File: config.mk
export PLATFORM = asap7
export DESIGN_NAME = dmem_responder
export DESIGN_NICKNAME = d
export VERILOG_FILES = /design/src/rtl/risc_pkg.sv /design/src/rtl/dmem_array.sv /design/src/rtl/dmem_responder.sv
export SDC_FILE = /design/constraint.sdc
export NUM_CORES = 1
export LEC_CHECK = 0
export BUFFER_PORTS_ARGS = -buffer_cell BUFx3_ASAP7_75t_R
export CORE_ASPECT_RATIO = 0.8
export CORE_MARGIN = 1.5
export CORE_UTILIZATION = 37
export CORNER = TC
export CTS_BUF_LIST = BUFx8_ASAP7_75t_R
export CTS_CLUSTER_SIZE = 24
export DETAILED_ROUTE_END_ITERATION = 16
export PLACE_DENSITY_LB_ADDON = 0.1
export RECOVER_POWER = 100
export SETUP_SLACK_MARGIN = 50.0
export SLEW_MARGIN = 25
export SYNTH_ARGS = -nofsm -noshare
export SYNTH_HDL_FRONTEND = slang
export SYNTH_HIERARCHICAL = 1
export SYNTH_MINIMUM_KEEP_SIZE = 0
export SYNTH_SLANG_ARGS = --single-unit
File: constraint.sdc
# times in ps, capacitances in fF
create_clock -name clk -period 640 [get_ports clk]
set_input_delay 128 -clock clk [delete_from_list [all_inputs] [get_ports clk]]
set_output_delay 128 -clock clk [all_outputs]
set_load 2 [all_outputs]
File: src/rtl/risc_pkg.sv
// Shared definitions for the data-memory responder: datapath widths, FSM
// state encoding and the address range check.
package risc_pkg;

  localparam int DATA_W     = 16;
  localparam int ADDR_W     = 16;
  localparam int ADDR_IDX_W = 4;
  localparam int CNT_W      = 4;

  typedef enum logic [1:0] {
    IDLE,
    WAIT,
    RESP
  } state_t;

  // Only the low ADDR_IDX_W bits index storage; any higher bit set is an error.
  function automatic logic addr_in_range(input logic [ADDR_W-1:0] addr);
    return (addr[ADDR_W-1:ADDR_IDX_W] == '0);
  endfunction

endpackage

File: src/rtl/dmem_array.sv
// Word storage for the responder: synchronous write, combinational read.
// Contents are deliberately not reset.
module dmem_array
  import risc_pkg::*;
#(
  parameter int DEPTH = 16
) (
  input  logic                  clk,
  input  logic                  we,
  input  logic [ADDR_IDX_W-1:0] waddr,
  input  logic [DATA_W-1:0]     wdata,
  input  logic [ADDR_IDX_W-1:0] raddr,
  output logic [DATA_W-1:0]     rdata
);

  logic [DATA_W-1:0] mem [DEPTH];

  always_ff @(posedge clk) begin
    if (we) begin
      mem[waddr] <= wdata;
    end
  end

  assign rdata = mem[raddr];

endmodule

File: src/rtl/dmem_responder.sv
// Single-outstanding data-memory responder: accepts one access, waits
// LATENCY cycles, then presents the response until the requester takes it.
module dmem_responder
  import risc_pkg::*;
#(
  parameter int LATENCY = 2,
  parameter int DEPTH   = 16
) (
  input  logic              clk,
  input  logic              clear,
  input  logic              req_valid,
  output logic              req_ready,
  input  logic              req_write,
  input  logic [ADDR_W-1:0] req_addr,
  input  logic [DATA_W-1:0] req_wdata,
  output logic              rsp_valid,
  input  logic              rsp_ready,
  output logic [DATA_W-1:0] rsp_rdata,
  output logic              rsp_err
);

  state_t            state, state_next;
  logic [CNT_W-1:0]  cnt, cnt_next;
  logic              accept;
  logic              enter_resp;

  logic              cap_write;
  logic [ADDR_W-1:0] cap_addr;
  logic [DATA_W-1:0] cap_wdata;

  logic              op_write;
  logic [ADDR_W-1:0] op_addr;
  logic [DATA_W-1:0] op_wdata;
  logic              op_in_range;

  logic              mem_we;
  logic [DATA_W-1:0] mem_rdata;
  logic [DATA_W-1:0] rdata_q;
  logic              err_q;

  assign accept = (state == IDLE) && req_valid;

  always_comb begin
    state_next = state;
    cnt_next   = cnt;
    enter_resp = 1'b0;
    case (state)
      IDLE: begin
        if (accept) begin
          if (LATENCY == 0) begin
            state_next = RESP;
            enter_resp = 1'b1;
          end else begin
            state_next = WAIT;
            cnt_next   = CNT_W'(LATENCY - 1);
          end
        end
      end
      WAIT: begin
        if (cnt == '0) begin
          state_next = RESP;
          enter_resp = 1'b1;
        end else begin
          cnt_next = cnt - 1'b1;
        end
      end
      RESP: begin
        if (rsp_ready) begin
          state_next = IDLE;
        end
      end
      default: state_next = IDLE;
    endcase
  end

  // With zero latency the access completes on its accepting edge, so the
  // operation comes straight from the request bus instead of the capture regs.
  always_comb begin
    op_write    = cap_write;
    op_addr     = cap_addr;
    op_wdata    = cap_wdata;
    if (state == IDLE) begin
      op_write = req_write;
      op_addr  = req_addr;
      op_wdata = req_wdata;
    end
    op_in_range = addr_in_range(op_addr);
  end

  // Reset gates the store so a discarded access never reaches storage.
  assign mem_we = clear && enter_resp && op_write && op_in_range;

  dmem_array #(
    .DEPTH (DEPTH)
  ) u_array (
    .clk   (clk),
    .we    (mem_we),
    .waddr (op_addr[ADDR_IDX_W-1:0]),
    .wdata (op_wdata),
    .raddr (op_addr[ADDR_IDX_W-1:0]),
    .rdata (mem_rdata)
  );

  always_ff @(posedge clk) begin
    if (!clear) begin
      state   <= IDLE;
      cnt     <= '0;
      rdata_q <= '0;
      err_q   <= 1'b0;
    end else begin
      state <= state_next;
      cnt   <= cnt_next;
      if (accept) begin
        cap_write <= req_write;
        cap_addr  <= req_addr;
        cap_wdata <= req_wdata;
      end
      if (enter_resp) begin
        err_q   <= !op_in_range;
        rdata_q <= (op_in_range && !op_write) ? mem_rdata : '0;
      end else if (state == RESP && rsp_ready) begin
        err_q   <= 1'b0;
        rdata_q <= '0;
      end
    end
  end

  assign req_ready = (state == IDLE);
  assign rsp_valid = (state == RESP);
  assign rsp_rdata = rdata_q;
  assign rsp_err   = err_q;

endmodule

**Yosys cells after proc, flatten, opt, wreduce, memory -nomap -nowiden**

Memories as Yosys holds them, arrays and structs flattened.
Cells that the tools add are included.

- Memories kept: 1
- Logic and storage cells: 50
- Bits in writable memories: 256
- Register bits: 56
- Output and inout port bits: 19
- Bits of input ports: 37

Memory list:

| name | depth | width | rd ports | clocked after memory_dff | write ports | RTL line | RTL |
|---|---|---|---|---|---|---|---|
| u_array.mem | 16 | 16 | 1 | 0 | 1 | dmem_array.sv:16 | `logic [DATA_W-1:0] mem [DEPTH];` |

- Muxes and demuxes: 19
- Reduce and logical (&&, ||, !) cells: 16
- $add $sub $neg: 1
- Equality and inequality tests: 6

Operators by type and width:

| operator | count |
|---|---|
| $mux 16 | 5 |
| $logic_not 12->1 | 1 |
| $mux 4 | 2 |
| $pmux 4 s2 | 1 |
| $mux 1 | 7 |
| $logic_and 1x1->1 | 6 |
| $mux 2 | 3 |
| $pmux 2 s3 | 1 |
| $reduce_and 3->1 | 2 |
| $logic_not 4->1 | 1 |
| $ne 2x1->1 const B | 2 |
| $ne 2x2->1 const B | 2 |
| $reduce_bool 2->1 | 2 |
| $sub 4x1->4 const B | 1 |
| $eq 2x1->1 const B | 1 |
| $eq 2x2->1 const B | 1 |
| $logic_not 1->1 | 2 |
| $logic_not 2->1 | 1 |
| $reduce_and 2->1 | 1 |

**Depth between registers and ports, before layout**

Gate-level depths: netlist of the first run.

- Word-level depth: 8
- Mapped depth: 14
- Mapped depth without buffers: 9

**Modules after synthesis**

The synthesis of the first run kept the hierarchy.

By module, submodules not included:

| module | cells an instance | sequential area each (um^2) | area an instance (um^2) | times used |
|---|---|---|---|---|
| dmem_array | 1350 | 74.650 | 175.631 | 1 |
| dmem_responder | 279 | 16.330 | 37.150 | 1 |

**Worst setup path before layout of the first run**

OpenSTA, ideal clock, no wires.

- Path type: input port to flip-flop
- From: input req_addr[15]
- To: memory u_array.mem[0][11]
- Buffers on the path: 3
- Library setup time: 18.0 ps
- Data arrival time: 422.0 ps
- Setup slack: 200.0 ps
- Required time: 622.0 ps
- Stages: 11
- Cell sequence: OR4x1 NOR2x1 AO32x1 BUFx3 AND3x1 INVx1 OR5x1 BUFx3 BUFx3 NAND2x1 OA21x2

- Word-level cells in the longest chain between the ends: 5

Ends and longest elaborated chain:

| what | RTL line | RTL |
|---|---|---|
| start, declared | dmem_responder.sv:14 | `input logic [ADDR_W-1:0] req_addr,` |
| $mux 16 | dmem_responder.sv:82 | `if (state == IDLE) begin` |
| $logic_not 12->1 | risc_pkg.sv:18 | `return (addr[ADDR_W-1:ADDR_IDX_W] == '0);` |
| $logic_and 1x1->1 | dmem_responder.sv:91 | `assign mem_we = clear && enter_resp && op_write && op_in_range;` |
| named net mem_we | dmem_responder.sv:36 | `logic mem_we;` |
| $mux 1 | dmem_array.sv:19 | `if (we) begin` |
| $mux 1 (not written as such) | dmem_array.sv:20 | `mem[waddr] <= wdata;` |
| end, declared | dmem_array.sv:16 |  |

The timed path passes the listed nets, and every way through them passes these cells.

**Worst setup path after layout of the first run**

- From: register state[0]
- To: memory u_array.mem[5][7]

- Elaborated cells on any way between the ends: 12
- Classes of those cells: eq/ne (1); mux (6); reduce/logical (5)

RTL lines:

| what | RTL line | RTL |
|---|---|---|
| start, declared | dmem_responder.sv:22 | `state_t state, state_next;` |
| start signal, assigned | dmem_responder.sv:111 | `state <= state_next;` |
| $logic_not 2->1 | dmem_responder.sv:82 |  |
| $mux 16 | dmem_responder.sv:82 |  |
| named net op_addr[1] | dmem_responder.sv:32 | `logic [ADDR_W-1:0] op_addr;` |

The timed path passes the listed nets, and every way through them passes these cells.

==> results of run 1 <==
[power by group through the flow]
stage	Sequential [uW]	Combinational (uW)	Clock, uW
finish	616	243	437
global route	616	255	467
CTS	616	251	446
detailed placement	634	250	0
global placement	633	250	0
floorplan	632	236	0
[registers in the layout (all words and copies together) (netlist names)]
name	count
cap_write	1
cnt	4
state	2
cap_wdata	16
u_array/mem	256
cap_addr	16
rsp_err	1
rsp_rdata	16
[cell families after synthesis]
family,Yosys count,synth area share
flip-flops,312,0.4276
AO/OA/AOI/OAI,497,0.2484
buffers and inverters,298,0.09826
AND/OR/NAND/NOR,522,0.2258
[metrics by stage]
stage	hold slack (ps)	instances	setup slack (ps)	utilization
2_1_floorplan	51.59	1629	200.0	-
3_3_place_gp	54.45	1764	132.9	0.3756
3_5_place_dp	55.44	1764	129.0	0.3756
4_1_cts	56.54	1820	124.4	0.3901
5_1_grt	58.08	1820	60.99	0.3874
6_report	55.55	1820	84.31	0.3874
[worst max path at each step]
stage,end,start,cells after the start
3_5_place_dp,rsp_rdata[10]$_SDFFE_PN0P_,state[0]$_SDFFE_PN0P_,9
6_report,u_array/mem[5][7]$_DFFE_PP_,state[0]$_SDFFE_PN0P_,8
5_1_grt,u_array/mem[5][7]$_DFFE_PP_,state[0]$_SDFFE_PN0P_,8
4_1_cts,rsp_rdata[10]$_SDFFE_PN0P_,state[0]$_SDFFE_PN0P_,9
3_3_place_gp,rsp_rdata[10]$_SDFFE_PN0P_,state[0]$_SDFFE_PN0P_,9
2_1_floorplan,u_array/mem[0][11]$_DFFE_PP_,req_addr[15],11
[metal layers]
layer / track usage / vias to the layer above / wire length [um]
M7: 0 / - / 0
M6: 0 / 0 / 0
M5: 0.01691 / 0 / 116
M4: 0.01574 / 110 / 257
M3: 0.1429 / 552 / 2087
M2: 0.2031 / 7644 / 2328
M1: - / 5388 / -
[final cells by class]
type                       instances  area, sq um
inverter                         160        7.013
timing repair buffer              77        6.401
fill                            2789        345.6
tap                              196        5.715
sequential                       312        90.98
clock buffer                      44        7.698
multi-input combinational       1019        100.2
clock inverter                    12       0.5249
[cells in the mapped netlist, drive strengths merged]
cell type	count	area share
NAND2	295	0.12
NOR3	2	0.0021
AO32	1	0.00055
OR3	4	0.0016
AND2	20	0.013
OR4	8	0.0039
DFFHQN	312	0.43
OAI21	1	0.00055
NOR2	151	0.062
OA21	161	0.077
INV	160	0.033
AOI211	3	0.0025
AO211	1	0.0011
OA33	32	0.022
OA211	131	0.072
OR5	5	0.0027
AND5	2	0.0019
AO21	150	0.062
AO22	16	0.011
AOI21	1	0.00055
AND4	6	0.0032
AND3	27	0.013
BUF	138	0.065
OR2	2	0.00082
[worst register-to-register path: stages, from the launching register on]
cell,delay (ps)
DFFHQNx1_ASAP7_75t_R,78
AND2x4_ASAP7_75t_R,58
NOR2x1_ASAP7_75t_R,47
AO21x2_ASAP7_75t_R,51
BUFx3_ASAP7_75t_R,88
OR5x1_ASAP7_75t_R,71
BUFx2_ASAP7_75t_R,77
NAND2x1_ASAP7_75t_R,45
OA21x2_ASAP7_75t_R,26
==> implementation parameters, run 1 <==
Parameter                              Value

Drt
  Number of iterations in the first detailed-routing pass    4
  Number of remaining DRC errors    0
  Remaining antenna violation count    0
  Per-cell routed wire length    2.632 um
  Routed Wire Length    4.790 mm
  Number of violations reported at the end of detailed-routing iteration 0    283
  Post-detailed-route via-to-cell ratio    7.524
  Total vias in the final route    13,690

Finish
  Finished Cell Area    218.5 sq um
  Net count, final    1,645
  Number of diodes    0
  Share of cells above drive strength 1    0.3017
  Most common cell after layout, fill and taps aside    DFFHQNx1_ASAP7_75t_R
  Commonest cells after routing, fill and taps aside    312 x DFFHQNx1_ASAP7_75t_R, 295 x NAND2x1_ASAP7_75t_R, 171 x INVx1_ASAP7_75t_R, 161 x OA21x2_ASAP7_75t_R, 151 x NOR2x1_ASAP7_75t_R
  Signed area change from the synthesized netlist to the final layout    2.692%

Synthesis
  Synthesized net count    1,666
  Flop and latch count out of synthesis    312
  Mean instance size in the synthesized netlist    0.1306 sq um
  Number of library cell types mapped by synthesis    38
  Post-synthesis cell area    212.8 sq um
  Cells after synthesis    1,629
  Post-synthesis sequential area ratio    0.4276
  Synth Warn #    33

Pwr
  Int Pwr    940.2 uW
  Register share of total power    0.475
  Relative contribution of combinational cells to total power    0.188
  Pwr Total    1297 uW
  Max IR drop VDD    2.264 mV
  Net switching component of the power    356.1 uW
  Cell leakage power    0.2049 uW
  Net switching fraction of the power    0.2746
  Clock power frac    0.337
  Power per cell area    5933 mW/mm^2

Clocking
  Sink count of the clock tree    312
  Largest buffer count on any clock path    3
  Clock tree from TritonCTS    built
  Clock root cell    BUFx8_ASAP7_75t_R
  Clock buffers created by TritonCTS    38
  Post-cts resize count    0
  Hold-fix buffer count after cts    0
  H-tree depth reported by CTS    2
  Post-CTS setup buffer count    0
  Clock transition at the register clock pins on the worst setup and hold paths after CTS    15 ps
  Clock latency on the worst-skew pair    84 ps

Critical path
  Destination of the worst register-to-register timing path    u_array/mem[5][7]$_DFFE_PP_
  Slack of the worst reg-to-reg path    84 ps
  Crit. End Element    flop
  Worst Path Arrival    624 ps
  Required time at the endpoint of the critical path    708 ps
  Depth of the worst register-to-register path    8
  Cells traversed along the worst timing path    AND2x4 > NOR2x1 > AO21x2 > BUFx3 > OR5x1 > BUFx2 > NAND2x1 > OA21x2
  Cell class contributing the biggest share of worst-path delay    simple AND/OR/NAND/NOR gates
  Class of the most critical setup path    flop to flop
  Critical register-to-register path startpoint    state[0]$_SDFFE_PN0P_
  CP bufs+invs    2
  Critical path's largest stage delay    83 ps
  Maximum fanout encountered on the critical timing path    68
  Critical path launch point type    flop
  CP max-delay cell    BUFx3_ASAP7_75t_R

Global route
  Vias in the first global route    12,000
  Global-route wire length before repair    7.058 mm
  Overall routing resource usage    0.07750
  Maximum number of pins on one net before global-route repair    97
  Aggregate global routing overflow    0

STA
  Minimum clock period    555.7 ps
  Fin. Hold Viols    0
  Final cycle utilization of the critical path    0.8683
  Final sum of negative setup slack    0 ps
  Setup violations, final    0
  Number of pins with negative max-slew slack in the final report    32
  Achievable frequency    1800 MHz
  Slew HR    -0.06514
  Worst clock skew on the final layout    4.811 ps
  Setup repair after global routing missed its margin    no
  Worst-Margin Slew    340.8 ps

Floorplanning
  Floorplan core area    564.1 sq um
  Die area    728.8 sq um
  Count of boundary I/O pins    56
  Initial standard-cell utilization of the core    0.3772
  Die width    29.81 um
  Num rows    78
  Die Ht    24.45 um

Run status
  Status    complete, but fails checks
  Violations in the final reports    max-slew violations

Place
  Post-place instance area    211.8 sq um
  Input/output buffers    55
  Final GP Congestion    0.5453
  Total half-perimeter wirelength after legalization and detailed placement    2.775 mm

Min path
  Number of stages on the worst hold path    1
  Min-delay src    cnt[3]$_SDFFE_PN0P_
  Hold Crit Class    flop to flop
  Capture endpoint of the worst hold path    cnt[3]$_SDFFE_PN0P_

Flow run
  MaxCap Viol Count    0
Power figures use the tool's default switching activity.
==> inputs of run 2 (changes only) <==
CTS_BUF_LIST = default   (was BUFx8_ASAP7_75t_R)
GPL_TIMING_DRIVEN = 0   (was default)
==> implementation parameters, run 2 (same netlist as run 1, synthesis figures left out) <==
Parameter                              Value

Run status
  Status    finished, final reports clean

Global route
  Aggregate global routing overflow    0
  Global-route wire length before repair    7.706 mm
  Overall routing resource usage    0.08648
  Vias in the first global route    12,740
  Maximum number of pins on one net before global-route repair    24

STA
  Worst clock skew on the final layout    9.828 ps
  Final sum of negative setup slack    0 ps
  Final cycle utilization of the critical path    0.7617
  Number of pins with negative max-slew slack in the final report    0
  Fin. Hold Viols    0
  Worst-Margin Slew    86.68 ps
  Slew HR    0.7291
  Achievable frequency    2051 MHz
  Minimum clock period    487.5 ps
  Setup repair after global routing missed its margin    no
  Setup violations, final    0

Critical path
  Critical path launch point type    flop
  Critical path's largest stage delay    57 ps
  Worst Path Arrival    562 ps
  Cell count along the critical path    12
  Required time at the endpoint of the critical path    715 ps
  Class of the most critical setup path    flop to flop
  Crit. End Element    flop
  Cells traversed along the worst timing path    BUFx2 > INVx1 > OA21x2 > AO32x1 > BUFx2 > AND3x1 > INVx1 > OR5x1 > BUFx2 > BUFx2 > NAND2x1 > OA21x2
  CP bufs+invs    6
  Depth of the worst register-to-register path    12
  Maximum fanout encountered on the critical timing path    10
  Cell class contributing the biggest share of worst-path delay    buffers and inverters
  CP dominant cell by count    BUFx2_ASAP7_75t_R
  CP max-delay cell    AND3x1_ASAP7_75t_R

Floorplanning
  Die width    29.81 um
  Num rows    78
  Floorplan core area    564.1 sq um
  Die Ht    24.45 um
  Initial standard-cell utilization of the core    0.3772
  Count of boundary I/O pins    56
  Die area    728.8 sq um

Pwr
  Register share of total power    0.456
  Clock power frac    0.320
  Net switching fraction of the power    0.2883
  Net switching component of the power    388.0 uW
  Max IR drop VDD    2.731 mV
  Power per cell area    5912 mW/mm^2
  Relative contribution of combinational cells to total power    0.224
  Int Pwr    957.5 uW
  Cell leakage power    0.2204 uW

Min path
  Number of stages on the worst hold path    1
  Hold Crit Class    flop to flop

Finish
  Commonest cells after routing, fill and taps aside    312 x DFFHQNx1_ASAP7_75t_R, 295 x NAND2x1_ASAP7_75t_R, 161 x OA21x2_ASAP7_75t_R, 160 x INVx1_ASAP7_75t_R, 151 x NOR2x1_ASAP7_75t_R
  Share of cells above drive strength 1    0.3407
  Number of diodes    0
  Top reg by flops    u_array/mem
  Signed area change from the synthesized netlist to the final layout    6.982%
  End-of-flow core utilization    0.4036
  Most common cell after layout, fill and taps aside    DFFHQNx1_ASAP7_75t_R
  Finished Cell Area    227.6 sq um
  Number of flip-flops in the largest register    256
  Net count, final    1,741
  Final Instance Count excl. Fillers    1,910

Drt
  Number of iterations in the first detailed-routing pass    4
  M4 wire len    406 um
  Number of violations reported at the end of detailed-routing iteration 0    352
  Total vias in the final route    14,530
  Routed Wire Length    5.415 mm
  Total length of routed M3 wires    2.457 mm
  Remaining antenna violation count    0
  Per-cell routed wire length    2.835 um
  Post-detailed-route via-to-cell ratio    7.606
  Number of remaining DRC errors    0
  WL M2    2.469 mm

Clocking
  Largest buffer count on any clock path    3
  Sink count of the clock tree    312
  Clock buffers created by TritonCTS    18
  H-tree depth reported by CTS    1
  Clock transition at the register clock pins on the worst setup and hold paths after CTS    21 ps
  Post-CTS setup buffer count    0
  Clock root cell    BUFx8_ASAP7_75t_R
  Clock tree from TritonCTS    built
  Post-cts resize count    0
  Clock latency on the worst-skew pair    91 ps
  Hold-fix buffer count after cts    0

Place
  Cell total after placement    1,880
  Post-place instance area    223.3 sq um
  Final GP Congestion    0.6189
  Total half-perimeter wirelength after legalization and detailed placement    3.991 mm
  Input/output buffers    55

Flow run
  MaxCap Viol Count    0
[run 2: cell count changes in the layout (fill, tap and decap cells not counted), moves of 8 or more]
cell,previous run,this run
BUFx12f_ASAP7_75t_R,0,8
BUFx8_ASAP7_75t_R,44,3
INVx1_ASAP7_75t_R,171,160
BUFx16f_ASAP7_75t_R,0,16
BUFx6f_ASAP7_75t_R,1,14
BUFx2_ASAP7_75t_R,35,131
[run 2: per-layer routing]
layer | track usage | part of all wire | vias to the layer above
M1 | - | - | 5574
M2 | 0.2244 | 0.46 | 8196
M3 | 0.1659 | 0.45 | 672
M4 | 0.01993 | 0.075 | 85
M5 | 0.01030 | 0.015 | 0
M6 | 0 | 0 | 0
M7 | 0 | 0 | -
[run 2: metrics by stage]
step	hold slack [ps]	power [uW]	setup slack, ps
floorplan	51.59	868.1	200.0
global placement	54.12	941.6	122.8
detailed placement	53.95	942.0	123.7
CTS	54.39	1361	183.2
global route	52.37	1377	143.1
finish	54.43	1346	152.5
[run 2: final timing paths]
path | startpoint | to | slack, ps
max | state[0]$_SDFFE_PN0P_ | u_array/mem[9][9]$_DFFE_PP_ | 153
max reg2reg | state[0]$_SDFFE_PN0P_ | u_array/mem[9][9]$_DFFE_PP_ | 153
min | cnt[3]$_SDFFE_PN0P_ | cnt[3]$_SDFFE_PN0P_ | 54
min reg2reg | cnt[3]$_SDFFE_PN0P_ | cnt[3]$_SDFFE_PN0P_ | 54
[run 2: cell type report]
type,count,area (sq um)
plain buffers,138,12.76
clock buffers,29,7.057
clock inverters,1,0.1021
fillers,2919,336.4
inverters,160,6.998
multi-input cells,1019,99.48
flip-flops and latches,312,90.98
well taps,196,5.715
repair buffers,55,4.549
[run 2: power groups by stage]
stage	combinational (uW)	sequential (uW)	clock [uW]
2_1_floorplan	236	632	0
3_3_place_gp	309	633	0
3_5_place_dp	309	633	0
4_1_cts	310	614	437
5_1_grt	313	613	452
6_report	302	613	430
==> inputs of run 3 (changes only) <==
clock period = 510 ps   (was 640 ps; I/O delays follow)
==> implementation parameters, run 3 (same netlist as run 1, synthesis figures left out) <==
Parameter                              Value

STA
  Setup violations, final    0
  Number of pins with negative max-slew slack in the final report    0
  Fin. Hold Viols    0
  Final sum of negative setup slack    0 ps
  Setup repair after global routing missed its margin    no
  Worst-Margin Slew    85.79 ps
  Slew HR    0.7319
  Final cycle utilization of the critical path    0.9355
  Worst clock skew on the final layout    9.708 ps
  Achievable frequency    2096 MHz
  Minimum clock period    477.1 ps

Critical path
  Destination of the worst register-to-register timing path    rsp_rdata[11]$_SDFFE_PN0P_
  Critical register-to-register path startpoint    state[0]$_SDFFE_PN0P_
  Cell class contributing the biggest share of worst-path delay    buffers and inverters
  Maximum fanout encountered on the critical timing path    10
  Critical path's largest stage delay    51 ps
  CP dominant cell by count    BUFx2_ASAP7_75t_R
  CP max-delay cell    DFFHQNx1_ASAP7_75t_R
  Critical path launch point type    flop
  Class of the most critical setup path    flop to flop
  Crit. End Element    flop
  Slack of the worst reg-to-reg path    33 ps
  Depth of the worst register-to-register path    13
  Required time at the endpoint of the critical path    592 ps
  Cells traversed along the worst timing path    BUFx2 > AND2x2 > BUFx3 > NOR2x1 > AO21x1 > BUFx2 > BUFx4f > BUFx2 > OA211x2 > OA33x2 > AND2x2 > AND3x1 > AO22x1
  Worst Path Arrival    559 ps
  CP bufs+invs    5

Run status
  Status    finished, final reports clean

Pwr
  Cell leakage power    0.2219 uW
  Power per cell area    7406 mW/mm^2
  Max IR drop VDD    3.430 mV

Global route
  Aggregate global routing overflow    0
  Maximum number of pins on one net before global-route repair    24
  Overall routing resource usage    0.08648
  Global-route wire length before repair    7.706 mm
  Vias in the first global route    12,740

Min path
  Hold Crit Class    input port to flop
  Number of stages on the worst hold path    2
  Capture endpoint of the worst hold path    cap_write$_DFFE_PP_
  Min-delay src    req_write

Clocking
  Clock transition at the register clock pins on the worst setup and hold paths after CTS    21 ps
  Largest buffer count on any clock path    3
  Hold-fix buffer count after cts    0
  Clock buffers created by TritonCTS    18
  Clock tree from TritonCTS    built
  Clock root cell    BUFx8_ASAP7_75t_R
  Sink count of the clock tree    312
  Clock latency on the worst-skew pair    91 ps
  H-tree depth reported by CTS    1

Drt
  Total vias in the final route    14,590
  Number of remaining DRC errors    0
  Number of violations reported at the end of detailed-routing iteration 0    365
  Routed Wire Length    5.415 mm
  Number of iterations in the first detailed-routing pass    4
  Post-detailed-route via-to-cell ratio    7.641
  Remaining antenna violation count    0
  Per-cell routed wire length    2.835 um

Floorplanning
  Die area    728.8 sq um
  Num rows    78
  Initial standard-cell utilization of the core    0.3772
  Die width    29.81 um
  Count of boundary I/O pins    56
  Floorplan core area    564.1 sq um
  Die Ht    24.45 um

Finish
  Commonest cells after routing, fill and taps aside    312 x DFFHQNx1_ASAP7_75t_R, 295 x NAND2x1_ASAP7_75t_R, 161 x OA21x2_ASAP7_75t_R, 159 x INVx1_ASAP7_75t_R, 151 x NOR2x1_ASAP7_75t_R
  Number of diodes    0
  Net count, final    1,741
  Share of cells above drive strength 1    0.3413
  Most common cell after layout, fill and taps aside    DFFHQNx1_ASAP7_75t_R
  Number of flip-flops in the largest register    256
  Signed area change from the synthesized netlist to the final layout    7.195%
  Top reg by flops    u_array/mem
  Finished Cell Area    228.1 sq um

Place
  Final GP Congestion    0.6189
  Post-place instance area    223.3 sq um
  Total half-perimeter wirelength after legalization and detailed placement    3.991 mm
  Input/output buffers    55

Flow run
  MaxCap Viol Count    0
==> run 3: cell types whose count changed in the layout (fill, tap and decap cells not counted) <==
cell,previous run,this run
BUFx2_ASAP7_75t_R,131,121
BUFx3_ASAP7_75t_R,42,48
AND2x2_ASAP7_75t_R,16,14
AND2x4_ASAP7_75t_R,4,6
BUFx4f_ASAP7_75t_R,5,7
BUFx6f_ASAP7_75t_R,14,16
INVx1_ASAP7_75t_R,160,159
INVx2_ASAP7_75t_R,0,1
==> run 3: what timing repair did <==
action,CTS,global route
gates resized for setup,0,4
endpoints found under the setup margin,0,49
setup buffers,0,0
==> run 3: layer usage <==
layer / routed length [um] / vias up / GRT usage
M3: 2463 / 652 / 0.1659
M1: - / 5574 / -
M6: 0 / 0 / 0
M7: 0 / - / 0
M4: 411 / 78 / 0.01993
M2: 2458 / 8290 / 0.2244
M5: 81 / 0 / 0.01030
==> run 3: how the worst max path moves through the flow <==
stage | startpoint | end | slack (ps) | cells past startpoint
after floorplan | req_addr[15] | u_array/mem[0][11]$_DFFE_PP_ | 96 | 11
final | state[0]$_SDFFE_PN0P_ | rsp_rdata[11]$_SDFFE_PN0P_ | 33 | 13
after detailed placement | req_addr[7] | u_array/mem[8][11]$_DFFE_PP_ | 20 | 12
after global placement | req_addr[7] | u_array/mem[8][11]$_DFFE_PP_ | 19 | 12
after CTS | state[0]$_SDFFE_PN0P_ | rsp_rdata[6]$_SDFFE_PN0P_ | 53 | 12
after global routing | state[0]$_SDFFE_PN0P_ | rsp_rdata[11]$_SDFFE_PN0P_ | 27 | 13
==> run 3: where the power goes <==
part	leakage (uW)	switching, uW	internal (uW)
combinational	0.144	218	162
sequential	0.0668	15.5	754
clock	0.0109	253	286
==> run 3: stage by stage <==
step	power [uW]	hold WS (ps)	setup WS, ps	utilization	std cells
6_report	1689	30.25	32.88	0.4044	1910
5_1_grt	1729	26.37	26.55	0.4044	1910
4_1_cts	1708	28.82	53.20	0.4086	1910
3_5_place_dp	1182	53.95	19.65	0.3959	1880
3_3_place_gp	1182	54.12	18.77	0.3959	1880
2_1_floorplan	1089	51.59	95.97	-	1629
==> run 3: final cells by class <==
| type | instances | area (sq um) |
|---|---|---|
| flip-flops and latches | 312 | 90.98 |
| fillers | 2918 | 336.0 |
| inverters | 160 | 7.013 |
| clock buffers | 29 | 7.057 |
| clock inverters | 1 | 0.1021 |
| plain buffers | 138 | 13.08 |
| multi-input cells | 1019 | 99.60 |
| well taps | 196 | 5.715 |
| repair buffers | 55 | 4.549 |
==> run 3: worst register-to-register path, delay by kind of cell, from the launching register on <==
family | cells | stage delay [ps]
buf+inv | 5 | 175
compound gates | 4 | 137
simple gates | 4 | 105
flops | 1 | 51
